**src/rtl/deadlock_confirm_pkg.sv**
```systemverilog
`default_nettype none
// ============================================================================
// Module      : deadlock_pkg
// Description : Shared types and helpers for the deadlock confirmation block.
// Revision    : 1.0 - initial release
// ============================================================================
package deadlock_pkg;

  // FSM state with a fixed 2-bit encoding that is exported on state_o.
  typedef enum logic [1:0] {
    IDLE      = 2'd0,
    ARMED     = 2'd1,
    CONFIRMED = 2'd2
  } dl_state_t;

  localparam int EVT_W       = 8;

  // Default process/axis geometry of the observed dataflow region.
  localparam int SNAP_PROC_W = 13;
  localparam int SNAP_AXIS_W = 3;

  // Captured process-state picture for the default geometry.
  typedef struct packed {
    logic [SNAP_PROC_W-1:0] idle;
    logic [SNAP_PROC_W-1:0] chan_block;
    logic [SNAP_AXIS_W-1:0] axis;
  } dl_snap_t;

  // Saturating increment for the confirmed-event counter.
  function automatic logic [EVT_W-1:0] evt_sat_inc(input logic [EVT_W-1:0] v);
    return (&v) ? v : v + EVT_W'(1);
  endfunction

endpackage
`default_nettype wire

```
**src/rtl/deadlock_confirm_stable_counter.sv**
```systemverilog
`default_nettype none
// ============================================================================
// Module      : dl_stable_counter
// Description : Holds the captured process-state picture and counts how many
//               consecutive samples it has stayed unchanged.
// Revision    : 1.0 - initial release
// ============================================================================
module dl_stable_counter #(
  parameter int W      = 29,
  parameter int CNT_W  = 16,
  parameter int TARGET = 1000
) (
  input  logic         clock,
  input  logic         reset,
  input  logic         load_i,
  input  logic         inc_i,
  input  logic         clr_i,
  input  logic [W-1:0] cur_i,
  output logic [W-1:0] snap_o,
  output logic         stable_hit_o,
  output logic         changed_o
);

  logic [W-1:0]     snap_q, snap_d;
  logic [CNT_W-1:0] stab_cnt_q, stab_cnt_d;

  // Next-state: clear beats load beats increment; snapshot only moves on load.
  always_comb begin
    snap_d     = snap_q;
    stab_cnt_d = stab_cnt_q;
    if (clr_i) begin
      stab_cnt_d = '0;
    end else if (load_i) begin
      snap_d     = cur_i;
      stab_cnt_d = CNT_W'(1);
    end else if (inc_i) begin
      stab_cnt_d = stab_cnt_q + CNT_W'(1);
    end
  end

  // Snapshot and stability counter registers.
  always_ff @(posedge clock) begin
    if (reset) begin
      snap_q     <= '0;
      stab_cnt_q <= '0;
    end else begin
      snap_q     <= snap_d;
      stab_cnt_q <= stab_cnt_d;
    end
  end

  assign snap_o       = snap_q;
  assign changed_o    = (cur_i != snap_q);
  // The current sample is the TARGET-th stable one when the count reads TARGET-1.
  assign stable_hit_o = (stab_cnt_q == CNT_W'(TARGET - 1));

endmodule
`default_nettype wire

```
**src/rtl/deadlock_confirm.sv**
```systemverilog
`default_nettype none
// ============================================================================
// Module      : deadlock_confirm
// Description : Filters the deadlock monitor's per-cycle block indication and
//               declares a sticky deadlock once block has been held with a
//               frozen process-state picture for CONFIRM_CYCLES cycles.
//               Optional DEADLOCK_CONFIRM_REPORT_EN adds simulation reporting.
// Revision    : 1.0 - initial release
// ============================================================================
module deadlock_confirm
  import deadlock_pkg::*;
#(
  parameter int NUM_PROC       = 13,
  parameter int NUM_AXIS       = 3,
  parameter int CONFIRM_CYCLES = 1000,
  parameter int CNT_W          = 16,
  parameter int CYC_W          = 32
) (
  input  logic                clock,
  input  logic                reset,
  input  logic                block_in,
  input  logic [NUM_PROC-1:0] proc_idle_vec,
  input  logic [NUM_PROC-1:0] proc_chan_block_vec,
  input  logic [NUM_AXIS-1:0] axis_block_sigs,
  input  logic                clear,
  output logic                deadlock,
  output logic                deadlock_pulse,
  output logic [NUM_PROC-1:0] snap_idle,
  output logic [NUM_PROC-1:0] snap_chan_block,
  output logic [NUM_AXIS-1:0] snap_axis,
  output logic [CYC_W-1:0]    detect_cycle,
  output logic [EVT_W-1:0]    event_count,
  output logic [1:0]          state_o
);

  localparam int VEC_W = 2 * NUM_PROC + NUM_AXIS;

  dl_state_t        state_q, state_d;
  logic             deadlock_q, deadlock_d;
  logic             pulse_q;
  logic [CYC_W-1:0] cycle_cnt_q;
  logic [CYC_W-1:0] detect_q;
  logic [EVT_W-1:0] evt_q;

  logic             w_load, w_inc, w_clr, w_confirm;
  logic             w_stable_hit, w_changed;
  logic [VEC_W-1:0] w_cur, w_snap;

  assign w_cur = {proc_idle_vec, proc_chan_block_vec, axis_block_sigs};

  dl_stable_counter #(
    .W      (VEC_W),
    .CNT_W  (CNT_W),
    .TARGET (CONFIRM_CYCLES)
  ) u_stable (
    .clock        (clock),
    .reset        (reset),
    .load_i       (w_load),
    .inc_i        (w_inc),
    .clr_i        (w_clr),
    .cur_i        (w_cur),
    .snap_o       (w_snap),
    .stable_hit_o (w_stable_hit),
    .changed_o    (w_changed)
  );

  // Next-state and counter control; clear always beats a new block sample.
  always_comb begin
    state_d    = state_q;
    deadlock_d = deadlock_q;
    w_load     = 1'b0;
    w_inc      = 1'b0;
    w_clr      = 1'b0;
    w_confirm  = 1'b0;
    unique case (state_q)
      IDLE: begin
        if (block_in && !clear) begin
          w_load = 1'b1;
          if (CONFIRM_CYCLES == 1) begin
            state_d   = CONFIRMED;
            w_confirm = 1'b1;
          end else begin
            state_d = ARMED;
          end
        end
      end
      ARMED: begin
        if (clear || !block_in) begin
          state_d = IDLE;
          w_clr   = 1'b1;
        end else if (w_changed) begin
          // A moving picture is progress: restart the count from this sample.
          w_load = 1'b1;
        end else if (w_stable_hit) begin
          state_d   = CONFIRMED;
          w_confirm = 1'b1;
        end else begin
          w_inc = 1'b1;
        end
      end
      CONFIRMED: begin
        if (clear) begin
          state_d    = IDLE;
          deadlock_d = 1'b0;
          w_clr      = 1'b1;
        end
      end
      default: begin
        state_d = IDLE;
        w_clr   = 1'b1;
      end
    endcase
    if (w_confirm) deadlock_d = 1'b1;
  end

  // FSM, flags, timestamp, event counter and free-running cycle counter.
  always_ff @(posedge clock) begin
    if (reset) begin
      state_q     <= IDLE;
      deadlock_q  <= 1'b0;
      pulse_q     <= 1'b0;
      cycle_cnt_q <= '0;
      detect_q    <= '0;
      evt_q       <= '0;
    end else begin
      state_q     <= state_d;
      deadlock_q  <= deadlock_d;
      pulse_q     <= w_confirm;
      cycle_cnt_q <= (&cycle_cnt_q) ? cycle_cnt_q : cycle_cnt_q + CYC_W'(1);
      if (w_confirm) begin
        detect_q <= cycle_cnt_q;
        evt_q    <= evt_sat_inc(evt_q);
      end
    end
  end

  assign deadlock        = deadlock_q;
  assign deadlock_pulse  = pulse_q;
  assign detect_cycle    = detect_q;
  assign event_count     = evt_q;
  assign state_o         = state_q;
  assign snap_idle       = w_snap[VEC_W-1 -: NUM_PROC];
  assign snap_chan_block = w_snap[NUM_AXIS +: NUM_PROC];
  assign snap_axis       = w_snap[NUM_AXIS-1:0];

`ifdef DEADLOCK_CONFIRM_REPORT_EN
  // Simulation-only report; on a confirm edge the snapshot equals w_cur.
  always @(posedge clock) begin
    if (!reset && w_confirm) begin
      $write("deadlock_confirm: deadlock at cycle %0h idle=%h chan=%h axis=%h non-idle procs:",
             cycle_cnt_q, proc_idle_vec, proc_chan_block_vec, axis_block_sigs);
      for (int i = 0; i < NUM_PROC; i++) begin
        if (!proc_idle_vec[i]) $write(" %0d", i);
      end
      $write("\n");
    end
    if (!reset && state_q == CONFIRMED && clear) begin
      $display("deadlock_confirm: deadlock cleared at cycle %0h", cycle_cnt_q);
    end
  end
`else
  // Reporting disabled: no additional logic.
`endif

endmodule
`default_nettype wire

```
**config.mk**
```make
export PLATFORM = asap7
export DESIGN_NAME = deadlock_confirm
export DESIGN_NICKNAME = d
export VERILOG_FILES = /design/src/rtl/deadlock_confirm_pkg.sv /design/src/rtl/deadlock_confirm_stable_counter.sv /design/src/rtl/deadlock_confirm.sv
export SDC_FILE = /design/constraint.sdc
export NUM_CORES = 1
export LEC_CHECK = 0
export ABC_CLOCK_PERIOD_IN_PS = 850
export BUFFER_PORTS_ARGS = -buffer_cell BUFx3_ASAP7_75t_R
export CORE_MARGIN = 2
export CORE_UTILIZATION = 40
export CORNER = BC
export DETAILED_ROUTE_END_ITERATION = 8
export GPL_ROUTABILITY_DRIVEN = 0
export PLACE_DENSITY = 0.69
export SYNTH_ARGS = -nofsm -noshare
export SYNTH_HDL_FRONTEND = slang
export SYNTH_SLANG_ARGS = --single-unit
```
**constraint.sdc**
```tcl
# times in ps, capacitances in fF
create_clock -name clock -period 850 [get_ports clock]
set_clock_uncertainty 15 [all_clocks]
set_input_delay 42.5 -clock clock [delete_from_list [all_inputs] [get_ports clock]]
set_output_delay 42.5 -clock clock [all_outputs]
set_load 0.5 [all_outputs]
```
; ---- Word level (Yosys, flattened, before mapping)
; Cells that the tools add are included.
; W data, S select, Z words.
[classes]
add_sub_neg = 3
n_reduce_logical = 16
eq_ne = 8
n_mux = 26
bitwise = 2
[ops]
columns = operator, n
row1 = $add A32 B1 Y32 const B, 1
row2 = $reduce_and A32 Y1, 1
row3 = $ne A29 B29 Y1, 1
row4 = $mux W1, 18
row5 = $add A16 B1 Y16 const B, 1
row6 = $eq A16 B10 Y1 const B, 1
row7 = $mux W2, 5
row8 = $add A8 B1 Y8 const B, 1
row9 = $reduce_and A8 Y1, 1
row10 = $pmux W2 S3, 1
row11 = $reduce_and A2 Y1, 3
row12 = $reduce_bool A2 Y1, 3
row13 = $ne A2 B2 Y1 const B, 2
row14 = $reduce_and A4 Y1, 1
row15 = $ne A3 B2 Y1 const B, 1
row16 = $ne A3 B3 Y1 const B, 1
row17 = $pmux W1 S3, 1
row18 = $reduce_or A3 Y1, 1
row19 = $eq A2 B1 Y1 const B, 1
row20 = $eq A2 B2 Y1 const B, 1
row21 = $logic_not A1 Y1, 2
row22 = $logic_not A2 Y1, 1
row23 = $not A1 Y1, 2
row24 = $pmux W1 S2, 1
row25 = other kinds (3), 3
[word_totals]
in_bits = 33
out_inout_bits = 73
reg_bits = 121

; ---- Logic depth before layout (Yosys ltp)
; Gate-level depths: netlist of the first run.
[depth]
depth_word = 7
mapped_depth = 9
mapped_depth_nobuf = 6

; ---- Modules after synthesis
; Synthesis of the first run repeated with hierarchy kept, for this count alone.
[hier_totals]
hier_cells = 640
hier_area_um2 = 83.893
[modules_own_cells]
columns = module, area_per_inst_um2, cells_per_inst, instances
row1 = deadlock_confirm, 49.820, 386, 1
row2 = dl_stable_counter, 34.073, 254, 1

; ---- Worst setup path before layout of the first run
; Ideal clock, no wire load.
[synth_timing]
kind = register to register
startpoint = reg cycle_cnt_q[2]
endpoint = reg cycle_cnt_q[29]
path_stages_with_launch = 10
t_required_ps = 820.1
setup_slack_ps = 568.2
arrival_time_ps = 251.9
n_path_buf = 3
setup_ps = 14.9
path_cell_list = DFFHQNx1 -> OR5x1 -> BUFx3 -> OR3x1 -> BUFx3 -> OR4x1 -> BUFx3 -> OR4x1 -> XOR2x2 -> AND2x4
[synth_via]
elab_chain_len = 1
elab_cells_between_ends = 2
cone_classes = 1 x add/sub / 1 x reduce/logical
[synth_rtl]
columns = element, line_no
row1 = start: declaration, deadlock_confirm.sv:41  ; logic [CYC_W-1:0] cycle_cnt_q;
row2 = start signal: assignment, deadlock_confirm.sv:129  ; cycle_cnt_q <= (&cycle_cnt_q) ? cycle_cnt_q : cycle_cnt_q + CYC_W'(1);
row3 = $add A32 B1 Y32 or $reduce_and A32 Y1 (tied branches), deadlock_confirm.sv:129
; Parallel ways exist; a longest one is shown, timed or not.
; A chain may end at the register's enable or synchronous reset.

; ---- Final worst setup path of the first run
[layout_timing]
startpoint = reg u_stable.snap_q[10] (netlist: u_stable.snap_o[10])
endpoint = reg detect_q[26] (netlist: detect_cycle[26])
[layout_via]
elab_chain_len = 4
[layout_rtl]
columns = element, line_no
row1 = start: declaration, deadlock_confirm_stable_counter.sv:24  ; logic [W-1:0] snap_q, snap_d;
row2 = start signal: assignment, deadlock_confirm_stable_counter.sv:47  ; snap_q <= snap_d;
row3 = $ne A29 B29 Y1, deadlock_confirm_stable_counter.sv:53  ; assign changed_o = (cur_i != snap_q);
row4 = $mux W1, deadlock_confirm.sv:91  ; end else if (w_changed) begin
row5 = $mux W1, deadlock_confirm.sv:88  ; if (clear || !block_in) begin
row6 = $mux W1, deadlock_confirm.sv:75  ; unique case (state_q)
row7 = end signal: assignment, deadlock_confirm.sv:131  ; detect_q <= cycle_cnt_q;
row8 = end: declaration, deadlock_confirm.sv:42  ; logic [CYC_W-1:0] detect_q;
; Every way passes these cells.

==> results of run 1 <==
-- placed cells by master (no fill, tap or decap), types with 4 or more instances in the layout --
cell / n
AOI21x1: 5
BUFx2: 65
AND5x1: 4
NOR2x1: 16
AND4x1: 24
OR2x2: 9
AND3x1: 35
NAND2x1: 87
OR3x1: 35
DFFHQNx1: 121
NOR3x1: 5
BUFx3: 105
OR5x1: 6
XOR2x2: 36
INVx1: 93
AND2x2: 16
OAI21x1: 14
AO21x1: 14
BUFx12: 4
OA211x2: 69
XNOR2x2: 13
BUFx10: 16
OA21x2: 9
OR4x1: 20
-- how the worst min path moves through the flow --
stage	slack (ps)	to	startpoint	cells after the start
after floorplan	22	cycle_cnt_q[30]	cycle_cnt_q[31]	1
after global placement	23	cycle_cnt_q[30]	cycle_cnt_q[31]	1
after detailed placement	24	cycle_cnt_q[30]	cycle_cnt_q[31]	1
after CTS	0.2	cycle_cnt_q[30]	reset	4
after global routing	5	state_o[0]	block_in	4
final	7	state_o[0]	block_in	4
-- repair_timing --
action                    4_1_cts  5_1_grt
gates resized for setup         0        0
hold endpoints to repair       39        1
setup buffers                   0        0
hold buffers                   63        1
-- critical path: stages, from the launching register on --
cell	delay, ps
DFFHQNx1	46
XOR2x2	30
AND4x1	33
AND3x1	29
AND5x2	102
OA211x2	40
-- cells by family after synthesis --
kind of cell / after synthesis / synth area share
flops: 121 / 0.399
compound gates: 120 / 0.159
buf+inv: 129 / 0.0760
simple gates: 262 / 0.277
xor+xnor: 49 / 0.0888
-- flip-flops by register name, indices dropped and copies added (netlist names) --
| name | cells |
|---|---|
| cycle_cnt_q | 32 |
| detect_cycle | 32 |
| u_stable.snap_o | 29 |
| u_stable.stab_cnt_q | 16 |
| event_count | 8 |
| state_o | 2 |
| deadlock | 1 |
| deadlock_pulse | 1 |
-- cells in the mapped netlist (all sizes together), types with 9 or more instances --
cell type	number
INV	94
NAND2	87
OR4	20
AND3	35
OA211	69
XOR2	36
OAI21	14
XNOR2	13
NOR2	16
AND4	24
AO21	15
DFFHQN	121
AND2	17
OR2	9
OR3	35
BUF	35
OA21	9
-- layer usage --
layer,up-vias,GRT usage
M6,0,0
M2,3370,0.129
M4,58,0.0339
M1,2631,-
M5,0,0.0149
M3,287,0.112
M7,-,0
-- layout make-up --
cell class	count	area (µm²)
fill	1083	106
timing repair buffer	171	14.5
tap	108	3.15
multi-input combinational	431	46.6
clock buffer	25	5.37
clock inverter	6	0.525
inverter	94	4.13
sequential	121	35.3
-- power by group --
part	internal (mW)	switching (mW)	total [mW]
combinational	0.0349	0.0217	0.0567
clock	0.182	0.0958	0.278
sequential	0.220	0.00567	0.226
==> flow_metrics.py, run 1 <==
metrics = {
    "synthesis": {
        "avgSynthCellArea_um2": 0.130,
        "yosysWarnings": 1,
        "synth_cells": 681,
        "yosysSeqAreaShare": 0.399,
        "ys_types": 28,
        "syn_nets": 714,
        "netlist_area_um2": 88.5,
        "ys_ff_latch": 121,
        "async_reset_ff_frac": 0,
        "synth.top_cell.area_share": 0.399,
        "synthTopCellsByArea": "DFFHQNx1 40%, OA211x2 9.1%, NAND2x1 8.6%, XOR2x2 6.5%, INVx1 4.6%",
        "synth_top_area_cell": "DFFHQNx1",
        "synth_flop_cell": "DFFHQNx1",
    },
    "die": {
        "die_h_um": 18.9,
        "core_um2": 216,
        "die_area_um2": 356,
        "initial_core_util": 0.410,
        "ioPinCount": 106,
        "die_w_um": 18.9,
        "placementRows": 54,
    },
    "worst_setup_path": {
        "worst-setup-path-type": "flop to flop",
        "rr_startpoint": "u_stable.snap_o[10]",
        "required_ps": 885,
        "start_kind": "flop",
        "crit_path_end": "detect_cycle[26]",
        "r2r_end": "detect_cycle[26]",
        "path_max_fanout": 67,
        "ff2ff_path_depth": 5,
        "r2r_setup_slack_ps": 517,
        "arrival_ps": 368,
        "startpoint": "u_stable.snap_o[10]",
        "critPathCaptureType": "flop",
    },
    "routing": {
        "drt_iter0_markers": 186,
        "routed_via_density": 6.64,
        "highest_layer": "M5",
        "m4WireLength_um": 166,
        "dr_wl_m3_um": 818,
        "drc_errors": 0,
        "firstDrtPassIters": 4,
        "wire_per_inst_um": 1.86,
        "wl_m2_um": 746,
        "vias": 6346,
        "postRouteAntennaNets": 0,
        "wirelength_mm": 1.78,
    },
    "cts": {
        "clkTransAtPathRegs_ps": 13,
        "cts_root_buf": "BUFx4",
        "htree_levels": 4,
        "numCtsBuffers": 17,
        "clk_latency_ps": 62,
        "cts_tree": "built",
        "cts_sinks": 121,
        "ctsLongestPathBuffers": 2,
    },
    "cells_and_area": {
        "final_core_util": 0.508,
        "final_area_um2": 110,
        "area_delta_synth_final_pct": 23.9,
        "final_nets": 869,
        "diodes": 0,
        "drive_above_1_share": 0.426,
        "stdcell_count": 956,
    },
    "sta": {
        "post-route-worst-setup-slack_ps": 517,
        "fin_tns_setup_ps": 0,
        "drv_slew": 0,
        "max_freq_mhz": 3000,
        "relSlewSlack": 0.317,
        "grt_setup_unrepaired": "false",
        "hold_violations": 0,
        "timing.final.crit_share": 0.392,
        "fin_crit_ps": 333,
        "hold_ws_ps": 6.64,
        "tightestPinTransition_ps": 219,
        "finalSetupViolations": 0,
    },
    "power_and_ir_drop": {
        "ir_worst_vdd_uv": 1710,
        "power.total_mw": 0.560,
        "p_per_area_mw_per_mm2": 5110,
        "p_leak_nw": 73.9,
    },
    "place": {
        "pre_cts_ws_ps": 512,
        "hpwl_mm": 1.24,
        "dp.cells": 859,
        "port_buffers": 105,
        "place_area_um2": 98.4,
    },
    "hold_path": {
        "hold_class": "input port to flop",
    },
    "run_status": {
        "status": "completed",
    },
    "grt": {
        "grt_overflow": 0,
        "grt_pass1_vias": 5825,
        "grt_pass1_wl_mm": 2.83,
        "track_usage": 0.0594,
        "grt_max_degree": 99,
    },
    "run": {
        "maxCapViolations": 0,
    },
}
(Power assumes the default switching activity.)
==> run 2: changes to the inputs <==
ABC_CLOCK_PERIOD_IN_PS = 300   (was 850)
PLACE_DENSITY = 0.71   (was 0.69)
clock period = 300 ps   (was 850 ps; I/O delays follow)
==> flow_metrics.py, run 2 (synthesis gave the netlist of run 1 again) <==
metrics = {
    "run_status": {
        "status": "completed",
    },
    "cts": {
        "htree_levels": 4,
        "ctsLongestPathBuffers": 2,
        "clkTransAtPathRegs_ps": 14,
        "cts_sinks": 121,
        "numCtsBuffers": 17,
        "cts_setup_buffers": 0,
        "cts_tree": "built",
        "post_cts_resized": 0,
        "cts_root_buf": "BUFx4",
        "cts_hold_buf": 128,
        "clk_latency_ps": 63,
    },
    "sta": {
        "fin_tns_setup_ps": 0,
        "fin_crit_ps": 273,
        "grt_setup_unrepaired": "false",
        "tightestPinTransition_ps": 109,
        "timing.final.crit_share": 0.910,
        "max_freq_mhz": 3660,
        "hold_ws_ps": 5.36,
        "finalSetupViolations": 0,
        "relSlewSlack": 0.659,
        "drv_slew": 0,
        "hold_violations": 0,
    },
    "worst_setup_path": {
        "path_max_fanout": 44,
        "cp_top_family": "simple AND/OR/NAND/NOR gates",
        "path_buf_inv": 2,
        "slowest_delay_ps": 49,
        "rr_startpoint": "u_stable.snap_o[20]",
        "required_ps": 340,
        "startpoint": "u_stable.snap_o[20]",
        "worst-setup-path-type": "flop to flop",
        "arrival_ps": 313,
        "start_kind": "flop",
        "crit_top_cell": "AND4x1",
        "cpMaxStageDelayCell": "DFFHQNx1",
        "critPathCaptureType": "flop",
        "cp_cell_sequence": "XOR2x2 > AND4x1 > AND4x1 > AO21x2 > BUFx6f > NAND2x1 > OA211x2 > BUFx2",
    },
    "routing": {
        "wire_per_inst_um": 1.87,
        "wirelength_mm": 1.93,
        "vias": 6736,
        "firstDrtPassIters": 4,
        "postRouteAntennaNets": 0,
        "drc_errors": 0,
        "drt_iter0_markers": 250,
        "routed_via_density": 6.55,
    },
    "grt": {
        "grt_overflow": 0,
        "use_m4": 0.0353,
        "grt_util_m3": 0.130,
        "grt_pass1_vias": 6383,
        "use_m2": 0.131,
        "busiest_layer": "M2",
        "grt_max_degree": 55,
        "track_usage": 0.0648,
        "grt_pass1_wl_mm": 3.08,
    },
    "die": {
        "placementRows": 54,
        "core_um2": 216,
        "die_area_um2": 356,
        "die_w_um": 18.9,
        "die_h_um": 18.9,
        "ioPinCount": 106,
        "initial_core_util": 0.410,
    },
    "place": {
        "port_buffers": 105,
        "hpwl_mm": 1.29,
    },
    "run": {
        "maxCapViolations": 0,
    },
    "hold_path": {
        "min_from": "block_in",
        "hold_class": "input port to flop",
    },
    "cells_and_area": {
        "area_delta_synth_final_pct": 29.4,
        "fillers": 1027,
        "drive_above_1_share": 0.471,
        "final_cell_mix": "133 x BUFx2, 121 x DFFHQNx1, 112 x BUFx3, 93 x INVx1, 87 x NAND2x1",
        "final_nets": 941,
        "diodes": 0,
        "final_common_cell": "BUFx2",
    },
    "power_and_ir_drop": {
        "ir_worst_vdd_uv": 4260,
        "p_per_area_mw_per_mm2": 13800,
        "p_leak_nw": 77.3,
    },
}
-- run 2: cell types whose count changed in the layout (fill, tap and decap cells not counted), sizes merged --
cell / delta
BUF: +73
-- run 2: report_power, final --
group / total, mW / switching [mW] / leakage [nW] / internal, mW
combinational: 0.179 / 0.0682 / 52.2 / 0.111
clock: 0.756 / 0.273 / 5.25 / 0.483
sequential: 0.640 / 0.0163 / 19.9 / 0.623
total: 1.57 / 0.358 / 77.3 / 1.22
-- run 2: stage by stage --
stage	utilization	power, mW	area, µm²	worst slack, ps	cells
2_1_floorplan	-	0.756	88.5	18.2	681
3_3_place_gp	0.461	0.796	99.4	33.8	869
3_5_place_dp	0.461	0.796	99.4	33.1	869
4_1_cts	0.530	1.58	114	29.0	1029
5_1_grt	0.530	1.61	114	18.5	1029
6_report	0.530	1.57	114	27.1	1029
-- run 2: worst paths after layout --
kind | end | slack (ps) | cells past startpoint
setup / recovery | u_stable.snap_o[26] | 27 | 8
hold / removal | u_stable.stab_cnt_q[0] | 5 | 6
setup reg to reg | u_stable.snap_o[26] | 27 | 8
hold reg to reg | cycle_cnt_q[30] | 21 | 1
-- run 2: routing by layer --
metal,routed length [µm],vias up
M4,201,79
M1,-,2776
M5,64,2
M6,0,0
M7,0,-
M2,734,3527
M3,925,352
-- run 2: worst reg2reg max path: stages (launching register included) --
cell      delay, ps
DFFHQNx1         49
XOR2x2           32
AND4x1           22
AND4x1           33
AO21x2           25
BUFx6f           26
NAND2x1          21
OA211x2          27
BUFx2            14
-- run 2: layout make-up --
type                       count  area [µm²]  share of cell area
clock buffer                  26        5.07              0.0443
clock inverter                 6       0.583             0.00510
inverter                      94        4.13              0.0361
multi-input combinational    431        46.6               0.408
sequential                   121        35.3               0.308
tap                          108        3.15              0.0275
timing repair buffer         243        19.6               0.171
